--- config.mk ---
export PLATFORM = asap7
export DESIGN_NAME = rising_edge_reader
export DESIGN_NICKNAME = d
export VERILOG_FILES = /design/src/rtl/rising_edge_reader.sv
export SDC_FILE = /design/constraint.sdc
export NUM_CORES = 1
export LEC_CHECK = 0
export ABC_AREA = 1
export BUFFER_PORTS_ARGS = -buffer_cell BUFx4_ASAP7_75t_R
export CAP_MARGIN = 40
export CORE_MARGIN = 1
export CORE_UTILIZATION = 48
export CORNER = BC
export DETAILED_ROUTE_END_ITERATION = 8
export PLACE_DENSITY = 0.75
export SYNTH_ARGS = -nofsm -noshare
export SYNTH_HDL_FRONTEND = slang
export SYNTH_SLANG_ARGS = --single-unit
--- constraint.sdc ---
# times in ps, capacitances in fF
create_clock -name CLK -period 299 [get_ports CLK]
set_input_delay 14.95 -clock CLK [delete_from_list [all_inputs] [get_ports CLK]]
set_output_delay 14.95 -clock CLK [all_outputs]
set_load 10 [all_outputs]
--- src/rtl/rising_edge_reader.sv ---
// rtl/rising_edge_reader.sv - FIFO capturing a falling-edge-launched writer on the rising edge; READER_COUNT_EN adds Count
module rising_edge_reader #(
  parameter int WIDTH = 16,
  parameter int DEPTH = 4
) (
  input  logic             CLK,
  input  logic             RST,
  input  logic [WIDTH-1:0] Din,
  input  logic             Din_valid,
  output logic             Din_ready,
  output logic [WIDTH-1:0] Dout,
  output logic             Dout_valid,
  input  logic             Dout_ready
`ifdef READER_COUNT_EN
  ,
  output logic [$clog2(DEPTH):0] Count
`endif
);

  localparam int AW = $clog2(DEPTH);

  logic [WIDTH-1:0] mem [DEPTH];
  logic [AW:0]      wr_ptr;
  logic [AW:0]      rd_ptr;
  logic [AW:0]      wr_ptr_nxt;
  logic [AW:0]      rd_ptr_nxt;
  logic [WIDTH-1:0] head_nxt;
  logic             full;
  logic             empty;
  logic             do_write;
  logic             do_read;

  // Extra pointer MSB distinguishes full from empty when the index bits match.
  assign empty      = (wr_ptr == rd_ptr);
  assign full       = (wr_ptr[AW] != rd_ptr[AW]) && (wr_ptr[AW-1:0] == rd_ptr[AW-1:0]);
  assign Din_ready  = !full && !RST;
  assign Dout_valid = !empty;
  assign do_write   = Din_valid && Din_ready;
  assign do_read    = Dout_valid && Dout_ready && !RST;
  assign wr_ptr_nxt = wr_ptr + {{AW{1'b0}}, do_write};
  assign rd_ptr_nxt = rd_ptr + {{AW{1'b0}}, do_read};

  // Next head word: the word being written when it lands in the head slot, else the stored entry; hold when empty.
  always_comb begin
    head_nxt = Dout;
    if (rd_ptr_nxt != wr_ptr_nxt) begin
      if (do_write && (rd_ptr_nxt[AW-1:0] == wr_ptr[AW-1:0])) begin
        head_nxt = Din;
      end else begin
        head_nxt = mem[rd_ptr_nxt[AW-1:0]];
      end
    end
  end

  // Storage array is written only on accepted words and never cleared.
  always_ff @(posedge CLK) begin
    if (do_write) begin
      mem[wr_ptr[AW-1:0]] <= Din;
    end
  end

  // Pointers and registered head word; reset drops every stored word.
  always_ff @(posedge CLK) begin
    if (RST) begin
      wr_ptr <= '0;
      rd_ptr <= '0;
      Dout   <= '0;
    end else begin
      wr_ptr <= wr_ptr_nxt;
      rd_ptr <= rd_ptr_nxt;
      Dout   <= head_nxt;
    end
  end

`ifdef READER_COUNT_EN
  // Occupancy counter: up on write-only, down on read-only.
  always_ff @(posedge CLK) begin
    if (RST) begin
      Count <= '0;
    end else if (do_write && !do_read) begin
      Count <= Count + {{AW{1'b0}}, 1'b1};
    end else if (do_read && !do_write) begin
      Count <= Count - {{AW{1'b0}}, 1'b1};
    end
  end
`endif

endmodule
--- asap7_excerpts/config.mk ---
# From asap7/config.mk (excerpt)
# A value set with ?= is a default, which the design's own settings replace.
export DONT_USE_CELLS          = *x1p*_ASAP7* *xp*_ASAP7*
export DONT_USE_CELLS          += SDF* ICG*
export MIN_ROUTING_LAYER       ?= M2
export MIN_CLK_ROUTING_LAYER   ?= M4
export MAX_ROUTING_LAYER       ?= M7
--- asap7_excerpts/tech.lef ---
# From asap7/lef/asap7_tech_1x_201209.lef (excerpt)
LAYER M1
  TYPE ROUTING ;
  DIRECTION VERTICAL ;
  PITCH 0.036 ;
  WIDTH 0.018 ;
END M1
LAYER M2
  TYPE ROUTING ;
  DIRECTION HORIZONTAL ;
  WIDTH 0.018 ;
  PITCH 0.045 0.036 ;
END M2
LAYER M3
  TYPE ROUTING ;
  DIRECTION VERTICAL ;
  PITCH 0.036 ;
  WIDTH 0.018 ;
END M3
LAYER M4
  TYPE ROUTING ;
  DIRECTION HORIZONTAL ;
  PITCH 0.048 ;
  WIDTH 0.024 ;
END M4
LAYER M5
  TYPE ROUTING ;
  DIRECTION VERTICAL ;
  PITCH 0.048 ;
  WIDTH 0.024 ;
END M5
LAYER M6
  TYPE ROUTING ;
  DIRECTION HORIZONTAL ;
  PITCH 0.064 ;
  WIDTH 0.032 ;
END M6
LAYER M7
  TYPE ROUTING ;
  DIRECTION VERTICAL ;
  PITCH 0.064 ;
  WIDTH 0.032 ;
  TYPE ROUTING ;
  DIRECTION VERTICAL ;
END M7
# From asap7/lef/asap7sc7p5t_28_R_1x_220121a.lef (excerpt)
SITE asap7sc7p5t
  CLASS CORE ;
  SIZE 0.054 BY 0.270 ;
END asap7sc7p5t
--- asap7_excerpts/setRC.tcl ---
# From asap7/setRC.tcl (excerpt)
# kohm/um and fF/um, for estimates until the routed wires are extracted.
set_layer_rc -layer M2 -resistance 4.62311E-02 -capacitance 1.84542E-01
set_layer_rc -layer M3 -resistance 3.63251E-02 -capacitance 1.53955E-01
set_layer_rc -layer M4 -resistance 2.03083E-02 -capacitance 1.89434E-01
set_layer_rc -layer M5 -resistance 1.93005E-02 -capacitance 1.71593E-01
set_layer_rc -layer M6 -resistance 1.18619E-02 -capacitance 1.76146E-01
set_layer_rc -layer M7 -resistance 1.25311E-02 -capacitance 1.47030E-01
set_wire_rc -signal -resistance 3.23151E-02 -capacitance 1.73323E-01
set_wire_rc -clock -resistance 5.13971E-02 -capacitance 1.44549E-01
--- asap7_excerpts/cells.lib ---
/* Excerpt of the cell library that the flow read, with its values unchanged. It holds, for a
   selection of cell families, the type with the most instances after synthesis. Some cells of the
   worst setup path after synthesis are included. Some of that path's arcs have their delay table,
   with only the index points near the path's slews and loads. The other tables are samples, cut to
   their first index points. Units and nominal conditions, the same in each file, are given once.
   Other cells, attributes and tables are omitted. */
/* asap7/lib/NLDM/asap7sc7p5t_AO_RVT_FF_nldm_211120.lib.gz */
library (asap7sc7p5t_AO_RVT_FF_nldm_211120) {
  delay_model : table_lookup;
  capacitive_load_unit (1,ff);
  leakage_power_unit : "1pW";
  time_unit : "1ps";
  voltage_unit : "1V";
  input_threshold_pct_fall : 50;
  input_threshold_pct_rise : 50;
  nom_temperature : 0;
  nom_voltage : 0.77;
  output_threshold_pct_fall : 50;
  output_threshold_pct_rise : 50;
  slew_lower_threshold_pct_fall : 10;
  slew_lower_threshold_pct_rise : 10;
  slew_upper_threshold_pct_fall : 90;
  slew_upper_threshold_pct_rise : 90;
  operating_conditions (PVT_0P77V_0C) {
    process : 1;
    temperature : 0;
    voltage : 0.77;
  }
  lu_table_template (delay_template_7x7_x1) {
    variable_1 : input_net_transition;
    variable_2 : total_output_net_capacitance;
  }
  cell (AOI21x1_ASAP7_75t_R) {
    area : 0.11664;
    pin (Y) {
      direction : output;
      function : "(!A1 * !B) + (!A2 * !B)";
      max_capacitance : 23.04;
      timing () {
        related_pin : "A2";
        timing_sense : negative_unate;
        timing_type : combinational;
        cell_rise (delay_template_7x7_x1) {
          index_1 ("10, 20");
          index_2 ("11.52, 23.04");
          values ( \
            "36.3202, 65.4578", \
            "38.7732, 67.8957" \
          );
        }
      }
    }
    pin (A1) {
      direction : input;
      capacitance : 1.23979;
      rise_capacitance : 1.22328;
      fall_capacitance : 1.23979;
    }
    pin (A2) {
      direction : input;
      capacitance : 1.08977;
      rise_capacitance : 1.08884;
      fall_capacitance : 1.08977;
    }
    pin (B) {
      direction : input;
      capacitance : 1.24162;
      rise_capacitance : 1.24162;
      fall_capacitance : 1.23913;
    }
  }
}
/* asap7/lib/NLDM/asap7sc7p5t_INVBUF_RVT_FF_nldm_220122.lib.gz */
library (asap7sc7p5t_INVBUF_RVT_FF_nldm_211120) {
  lu_table_template (delay_template_7x7_x1) {
    variable_1 : input_net_transition;
    variable_2 : total_output_net_capacitance;
  }
  cell (BUFx3_ASAP7_75t_R) {
    area : 0.08748;
    pin (Y) {
      direction : output;
      function : "A";
      max_capacitance : 92.16;
      timing () {
        related_pin : "A";
        timing_sense : positive_unate;
        timing_type : combinational;
        cell_rise (delay_template_7x7_x1) {
          index_1 ("5, 10, 20, 40");
          index_2 ("5.76, 11.52, 23.04");
          values ( \
            "16.1685, 21.4832, 31.7658", \
            "17.6644, 22.9715, 33.2555", \
            "20.3944, 25.6585, 35.9459", \
            "24.0605, 29.4169, 39.6587" \
          );
        }
      }
    }
    pin (A) {
      direction : input;
      capacitance : 0.693513;
      rise_capacitance : 0.693366;
      fall_capacitance : 0.693513;
    }
  }
  cell (INVx1_ASAP7_75t_R) {
    area : 0.04374;
    leakage_power () {
      value : 32.6162;
    }
    pin (Y) {
      direction : output;
      function : "!A";
      max_capacitance : 46.08;
    }
    pin (A) {
      direction : input;
      capacitance : 0.683716;
      rise_capacitance : 0.683678;
      fall_capacitance : 0.683716;
    }
  }
}
/* asap7/lib/NLDM/asap7sc7p5t_SIMPLE_RVT_FF_nldm_211120.lib.gz */
library (asap7sc7p5t_SIMPLE_RVT_FF_nldm_250407) {
  lu_table_template (delay_template_7x7) {
    variable_1 : input_net_transition;
    variable_2 : total_output_net_capacitance;
  }
  cell (NAND3x2_ASAP7_75t_R) {
    area : 0.2916;
    pin (Y) {
      direction : output;
      function : "(!A) + (!B) + (!C)";
      max_capacitance : 92.16;
      timing () {
        related_pin : "A";
        timing_sense : negative_unate;
        timing_type : combinational;
        cell_fall (delay_template_7x7) {
          index_1 ("80, 160");
          index_2 ("2.88, 5.76, 11.52");
          values ( \
            "14.7026, 21.2163, 31.5586", \
            "16.2306, 24.8053, 38.5882" \
          );
        }
      }
    }
    pin (A) {
      direction : input;
      capacitance : 2.8911;
      rise_capacitance : 2.88096;
      fall_capacitance : 2.8911;
    }
    pin (B) {
      direction : input;
      capacitance : 2.82094;
      rise_capacitance : 2.82094;
      fall_capacitance : 2.73117;
    }
    pin (C) {
      direction : input;
      capacitance : 2.6173;
      rise_capacitance : 2.6173;
      fall_capacitance : 2.52003;
    }
  }
  cell (NOR2x1_ASAP7_75t_R) {
    area : 0.08748;
    cell_leakage_power : 45.8729;
    leakage_power () {
      value : 45.8729;
    }
    pin (Y) {
      direction : output;
      function : "(!A * !B)";
      max_capacitance : 46.08;
    }
    pin (A) {
      direction : input;
      capacitance : 1.08944;
      rise_capacitance : 1.05275;
      fall_capacitance : 1.08944;
    }
    pin (B) {
      direction : input;
      capacitance : 1.10419;
      rise_capacitance : 1.10419;
      fall_capacitance : 1.10223;
    }
  }
  cell (NOR2x2_ASAP7_75t_R) {
    area : 0.1458;
    pin (Y) {
      direction : output;
      function : "(!A * !B)";
      max_capacitance : 92.16;
      timing () {
        related_pin : "A";
        timing_sense : negative_unate;
        timing_type : combinational;
        cell_fall (delay_template_7x7) {
          index_1 ("5, 10, 20");
          index_2 ("2.88, 5.76");
          values ( \
            "8.73211, 12.1946", \
            "10.2645, 13.7471", \
            "13.02, 16.8879" \
          );
        }
      }
    }
    pin (A) {
      direction : input;
      capacitance : 2.10831;
      rise_capacitance : 2.03878;
      fall_capacitance : 2.10831;
    }
    pin (B) {
      direction : input;
      capacitance : 2.22658;
      rise_capacitance : 2.22658;
      fall_capacitance : 2.22236;
    }
  }
  cell (XOR2x2_ASAP7_75t_R) {
    area : 0.16038;
    pin (Y) {
      direction : output;
      function : "(A * !B) + (!A * B)";
      max_capacitance : 92.16;
      timing () {
        related_pin : "B";
        timing_sense : non_unate;
        timing_type : combinational;
        cell_rise (delay_template_7x7) {
          index_1 ("5, 10, 20");
          index_2 ("2.88, 5.76");
          values ( \
            "26.3745, 30.8549", \
            "28.0178, 32.4869", \
            "30.9757, 35.4471" \
          );
        }
      }
    }
    pin (A) {
      direction : input;
      capacitance : 0.995826;
      rise_capacitance : 0.918719;
      fall_capacitance : 0.995826;
    }
    pin (B) {
      direction : input;
      capacitance : 1.08174;
      rise_capacitance : 1.08174;
      fall_capacitance : 1.0752;
    }
  }
}
/* asap7/lib/NLDM/asap7sc7p5t_SEQ_RVT_FF_nldm_220123.lib */
library (asap7sc7p5t_SEQ_RVT_FF_nldm_220123) {
  lu_table_template (delay_template_7x7) {
    variable_1 : input_net_transition;
    variable_2 : total_output_net_capacitance;
  }
  power_lut_template (passive_power_template_7x1) {
    variable_1 : input_transition_time;
  }
  cell (DFFHQNx1_ASAP7_75t_R) {
    area : 0.2916;
    leakage_power () {
      value : 150.698;
    }
    pin (QN) {
      direction : output;
      function : "IQN";
      max_capacitance : 46.08;
      timing () {
        related_pin : "CLK";
        timing_sense : non_unate;
        timing_type : rising_edge;
        cell_rise (delay_template_7x7) {
          index_1 ("5, 10");
          index_2 ("0.72, 1.44");
          values ( \
            "33.7549, 37.0862", \
            "35.3278, 38.6193" \
          );
        }
      }
    }
    pin (CLK) {
      direction : input;
      capacitance : 0.52201;
      rise_capacitance : 0.517449;
      fall_capacitance : 0.52201;
      internal_power () {
        when : "(!D * !QN)";
        fall_power (passive_power_template_7x1) {
          index_1 ("5, 10, 20");
          values ( \
            "0.729938, 0.724046, 0.718802" \
          );
        }
      }
    }
    pin (D) {
      direction : input;
      capacitance : 0.62135;
      rise_capacitance : 0.62135;
      fall_capacitance : 0.619256;
    }
    ff (IQN,IQNN) {
      clocked_on : "CLK";
      next_state : "!D";
    }
  }
}
**Word-level counts from Yosys, hierarchy flattened**

Memories as Yosys holds them, arrays and structs flattened. A register that Yosys moved wholly into a read port is not among the register bits.
Cells that the tools add are included.

- Flip-flop bits (word level): 6
- Bits in writable memories: 64
- Bits of input ports: 20
- Output and inout port bits: 18
- Logic and storage cells: 19
- Memories kept: 1

Memory list:

| memory | depth | width | rd ports | clocked after Yosys merged registers in | write ports | RTL line | source |
|---|---|---|---|---|---|---|---|
| mem | 4 | 16 | 1 | 1 | 1 | 22 | `logic [WIDTH-1:0] mem [DEPTH];` |

- $add $sub $neg: 2
- Eq/ne operators: 4
- Multiplexer cells: 2
- Reduce and logical (&&, ||, !) cells: 8

Operators by type and width:

| kind | number |
|---|---|
| 3-bit by 1-bit adder with 3-bit output | 2 |
| 1-bit logical AND | 5 |
| 3-bit equality test | 1 |
| 1-bit zero test | 3 |
| 3-bit inequality test | 1 |
| 2-bit equality test | 1 |
| 1-bit 2-to-1 mux | 2 |
| 1-bit inequality test | 1 |

**Longest topological paths before layout**

- Depth in word-level cells: 7
- Gate-level depth with buffers: 14
- Gate-level depth less buffers: 12

**Worst setup path before layout**

No wires, ideal clock.

- Path type: reg-to-reg
- From: register wr_ptr[1]
- To: register Dout[15], read port of mem
- Library setup time: 15.3 ps
- Data arrival time: 279.6 ps
- Required time: 283.7 ps
- Setup slack: 4.0 ps
- Stages on the path, launching flop included: 12
- Buffers on the path: 2
- Period minus slack after synthesis: 295.0 ps
- Path through: DFFHQNx1 > BUFx3 > XOR2x2 > NOR2x2 > AOI21x1 > NAND3x2 > XOR2x2 > XOR2x2 > NOR2x2 > BUFx3 > NOR2x1 > NOR2x1

- Longest elaborated chain between the ends: 7

RTL lines:

| element | RTL line | source |
|---|---|---|
| from (decl) | 23 | `logic [AW:0] wr_ptr;` |
| from (signal assigned) | 69 | `wr_ptr <= wr_ptr_nxt;` |
| 2-bit equality test | 35 | `assign full = (wr_ptr[AW] != rd_ptr[AW]) && (wr_ptr[AW-1:0] == rd_ptr[AW-1:0]);` |
| 1-bit logical AND | 35 |  |
| 1-bit zero test | 36 | `assign Din_ready = !full && !RST;` |
| 1-bit logical AND | 36 |  |
| via Din_ready | 10 | `output logic Din_ready,` |
| 1-bit logical AND | 38 | `assign do_write = Din_valid && Din_ready;` |
| 3-bit by 1-bit adder with 3-bit output | 40 | `assign wr_ptr_nxt = wr_ptr + {{AW{1'b0}}, do_write};` |
| 3-bit inequality test | 46 | `if (rd_ptr_nxt != wr_ptr_nxt) begin` |
| to (decl) | 11 | `output logic [WIDTH-1:0] Dout,` |

The timed path passes the listed nets, and every way through them passes these cells.
A chain may end at the register's enable or synchronous reset.

**Worst setup path after layout**

- From: register wr_ptr[0]
- To: register Dout[7], read port of mem

- Longest elaborated chain between the ends: 7

RTL lines:

| element | RTL line |
|---|---|
| 2-bit equality test | 35 |
| 1-bit logical AND | 35 |
| 1-bit zero test | 36 |
| 1-bit logical AND | 36 |
| 1-bit logical AND | 38 |
| 3-bit by 1-bit adder with 3-bit output | 40 |
| 3-bit inequality test | 46 |

Parallel ways exist; a longest one is shown, timed or not.

**Cells and area after synthesis, for the excerpt's cell types**

Instances and area:

| cell type | number | total area (sq um) |
|---|---|---|
| NOR2x1 | 105 | 9.185 |
| INVx1 | 105 | 4.593 |
| DFFHQNx1 | 86 | 25.078 |
| AOI21x1 | 33 | 3.849 |
| XOR2x2 | 12 | 1.925 |
| BUFx3 | 7 | 0.612 |
| NOR2x2 | 2 | 0.292 |
| NAND3x2 | 1 | 0.292 |
| other types (13) | 249 | 25.777 |
| total | 600 | 71.602 |

**Slew, load and delay along the worst setup path after synthesis**

No wires, ideal clock.

- Path type: reg-to-reg
- Launch clock arrival: 0.0 ps

Arc by arc:

| cell type | arc | edges | input slew (ps) | output load (fF) | arc delay (ps) |
|---|---|---|---|---|---|
| DFFHQNx1 | CLK -> QN | rise -> rise | 0.0 | 0.69 | 32.1 |
| BUFx3 | A -> Y | rise -> rise | 12.4 | 6.04 | 18.6 |
| XOR2x2 | B -> Y | rise -> rise | 15.3 | 3.12 | 29.9 |
| NOR2x2 | A -> Y | rise -> fall | 13.9 | 3.26 | 11.8 |
| AOI21x1 | A2 -> Y | fall -> rise | 13.9 | 15.37 | 47.0 |
| NAND3x2 | A -> Y | rise -> fall | 92.7 | 6.03 | 22.3 |
| XOR2x2 | A -> Y | fall -> rise | 33.7 | 3.27 | 33.4 |
| XOR2x2 | B -> Y | rise -> fall | 14.7 | 2.11 | 22.2 |
| NOR2x2 | A -> Y | fall -> rise | 10.2 | 7.01 | 15.5 |
| BUFx3 | A -> Y | rise -> rise | 25.1 | 10.53 | 25.7 |
| NOR2x1 | A -> Y | rise -> fall | 24.3 | 1.09 | 12.7 |
| NOR2x1 | A -> Y | fall -> rise | 13.7 | 0.62 | 8.4 |

- Data arrival time: 279.6 ps
- Required time: 283.7 ps
- Setup slack: 4.0 ps

==> impl_metrics.tcl <==
set metrics [dict create \
    status "finished clean" \
    setup_viol 0 \
    crit_chain "XOR2x2 -> NOR2x2 -> AOI21x1 -> NAND2x1 -> XOR2x2 -> NAND2x1 -> INVx1 -> OAI21x1 -> NOR2x2 -> NOR2x1 -> NOR2x1" \
    slowest_delay_ps 52 \
    dp_cells 715 \
    seqCellArea_um2 25.08 \
    hpwl_um 906.9 \
    syn-cell-area_um2 71.60 \
    hold_path_class "in2reg" \
    yosysWarningCount 1 \
    cts_sinks 86 \
    clk_pin_slew_ps 20 \
    first_pass_iters 3 \
    maxCapViolCount 0 \
    wire_per_inst_um 1.728 \
    die_area_um2 202.0 \
    worstPathMaxFanout 16 \
    fin_crit_sh_pct 92.92 \
    grt-busiest-layer "M2" \
    synth_comb_area_leader "simple AND/OR/NAND/NOR gates" \
    postSynthAreaPerCell_um2 0.1193 \
    track_usage_pct 8.253 \
    ir_drop_uv 4938 \
    synth_area_leader_cell "DFFHQNx1" \
    grt_pass1_vias 4373 \
    insertion_delay_ps 48 \
    start_util_pct 49.61 \
    drt_wl_total_um 1284 \
    synthSimpleGateAreaFrac_pct 29.06 \
    ys_seq_area_share_pct 35.02 \
    cts_tree "built" \
    root_buffer "BUFx4" \
    path_depth 11 \
    fin_nets 670 \
    period_needed_ps 277.8 \
    synth_top_area_share_pct 35.02 \
    power_density_nw_per_um2 16950 \
    port_buffers 37 \
    skew_ps 2.952 \
    area_delta_synth_final_pct 12.16 \
    synth_fp_nets 620 \
    synth_cells 600 \
    synth_compound_area_share_pct 22.22 \
    cp-end-kind "flip-flop" \
    grt_pass1_wl_um 2074 \
    hold_viol_final 0 \
    drcViolationCount 0 \
    synthXorXnorAreaFrac_pct 3.584 \
    cts_setup_buffers 0 \
    multi_input_area_um2 39.28 \
    startpoint_type "flip-flop" \
    critPathBufInv 1 \
    slew_headroom_pct 69.73 \
    min_from "Din[8]" \
    grt_overflow 0 \
    rsz0062_at_grt "false" \
    synth-main-ff-cell "DFFHQNx1" \
    die_h_um 14.21 \
    worstPathArrival_ps 318 \
    synthTopCellsByCount "105 x INVx1, 105 x NOR2x1, 86 x DFFHQNx1, 63 x AO21x1, 61 x NAND2x1" \
    layout_setup_ws_ps 21.18 \
    critPathLaunch "wr_ptr[0]" \
    total_power_uw 1362 \
    grt_max_degree 34 \
    post_synth_num_cell_types 21 \
    finalCoreUtilization_pct 55.64 \
    m2_usage_pct 19.13 \
    worst_pin_slew_ps 96.87 \
    clk_path_buf_depth 2 \
    synthAdderAreaFrac_pct 0 \
    drtAntennaViolNets 0 \
    die_w_um 14.21 \
    h-tree-depth 3 \
    drt_iter0_drc 73 \
    fillCellCount 754 \
    grt.m3_usage_pct 16.54 \
    power.leakage_uw 0.04814 \
    boundaryPins 38 \
    fin_cells 743 \
    viasPerCell 6.378 \
    place.gp.congestion 0.5505 \
    n_antenna_cell 0 \
    drive_gt1_share_pct 17.40 \
    fin_setup_tns_ps 0 \
    post-place-ws_ps 19.48 \
    path_delay_family "simple AND/OR/NAND/NOR gates" \
    holdPathStages 5 \
    r2r-start "wr_ptr[0]" \
    rows 44 \
    async_reset_ff_share_pct 0 \
    critPathRequiredTime_ps 339 \
    synth_area_leaders "DFFHQNx1 35%, NOR2x1 13%, OAI21x1 8.5%" \
    m4_usage_pct 1.945 \
    cp_slowest_cell "DFFHQNx1" \
    crit_type "reg2reg" \
    route.vias.total 4739 \
    synth_seq_cells 86 \
    fmax_ghz 3.599 \
    cts_buffers 9 \
    ff2ff_path_depth 11 \
    coreArea_um2 144.3 \
    drv_slew 0 \
]
final timing paths:
check	end	slack [ps]
setup / recovery	Dout[7]	21
hold / removal	Dout[8]	0.7
hold reg to reg	mem[0][10]	47
setup reg to reg	Dout[7]	21
through the flow:
step / area [µm²] / hold slack [ps]
2_1_floorplan: 71.60 / 20.52
5_1_grt: 80.31 / 0.4609
3_5_place_dp: 77.77 / 36.34
3_3_place_gp: 77.77 / 36.03
6_report: 80.31 / 0.7342
4_1_cts: 80.23 / 0.02951
power by group:
part	internal [µW]	leakage [µW]	switching (µW)
combinational	185	0.0331	317
clock	120	0.00126	149
sequential	568	0.0137	24.1
routing by layer:
layer	wire (µm)	part of all wire [%]
M7	0	0
M6	0	0
M5	32	2.5
M4	101	7.9
M3	623	49
M2	526	41
final cells by class:
class | instances | share of cell area, %
sequential | 86 | 31.23
inverter | 107 | 5.901
clock buffer | 14 | 1.852
multi-input combinational | 375 | 48.91
tap | 88 | 3.195
clock inverter | 2 | 0.2179
timing repair buffer | 71 | 8.696
registers in the layout (all words and copies together) (netlist names):
| name | count |
|---|---|
| wr_ptr | 3 |
| Dout | 16 |
| mem | 64 |
| rd_ptr | 3 |
worst register-to-register path: cells and delay by family (launching register included):
kind | cells | stage delay, ps
XOR/XNOR | 2 | 68
AND/OR/NAND/NOR | 6 | 112
buffers and inverters | 1 | 9
AO/OA/AOI/OAI | 2 | 29
flip-flops | 1 | 52
cells by family after synthesis:
kind of cell,after synthesis
and+or+nand+nor,207
AOI/OAI and AO/OA,152
buffers and inverters,139
DFF,86
xor gates and xnor gates,16
timing repair:
item / 4_1_cts / 5_1_grt
hold buffers: 11 / 1
endpoints found under the hold margin: 16 / 2
gates resized for setup: 0 / 0
setup endpoints to repair: 0 / 0
placed cells by master, fill, tap and decap left out:
cell type    n
INVx1      105
NOR2x1     105
DFFHQNx1    86
AO21x1      63
NAND2x1     61
OAI21x1     52
BUFx4       46
AOI21x1     33
NAND3x1     31
BUFx2       15
BUFx3       15
XOR2x2      12
BUFx6f       7
XNOR2x2      4
AND3x1       4
OA21x2       3
INVx3        3
NOR2x2       2
NAND2x2      2
NAND3x2      1
AND2x2       1
AOI211x1     1
BUFx12       1
INVx5        1
BUFx4f       1
(Power assumes the default switching activity.)
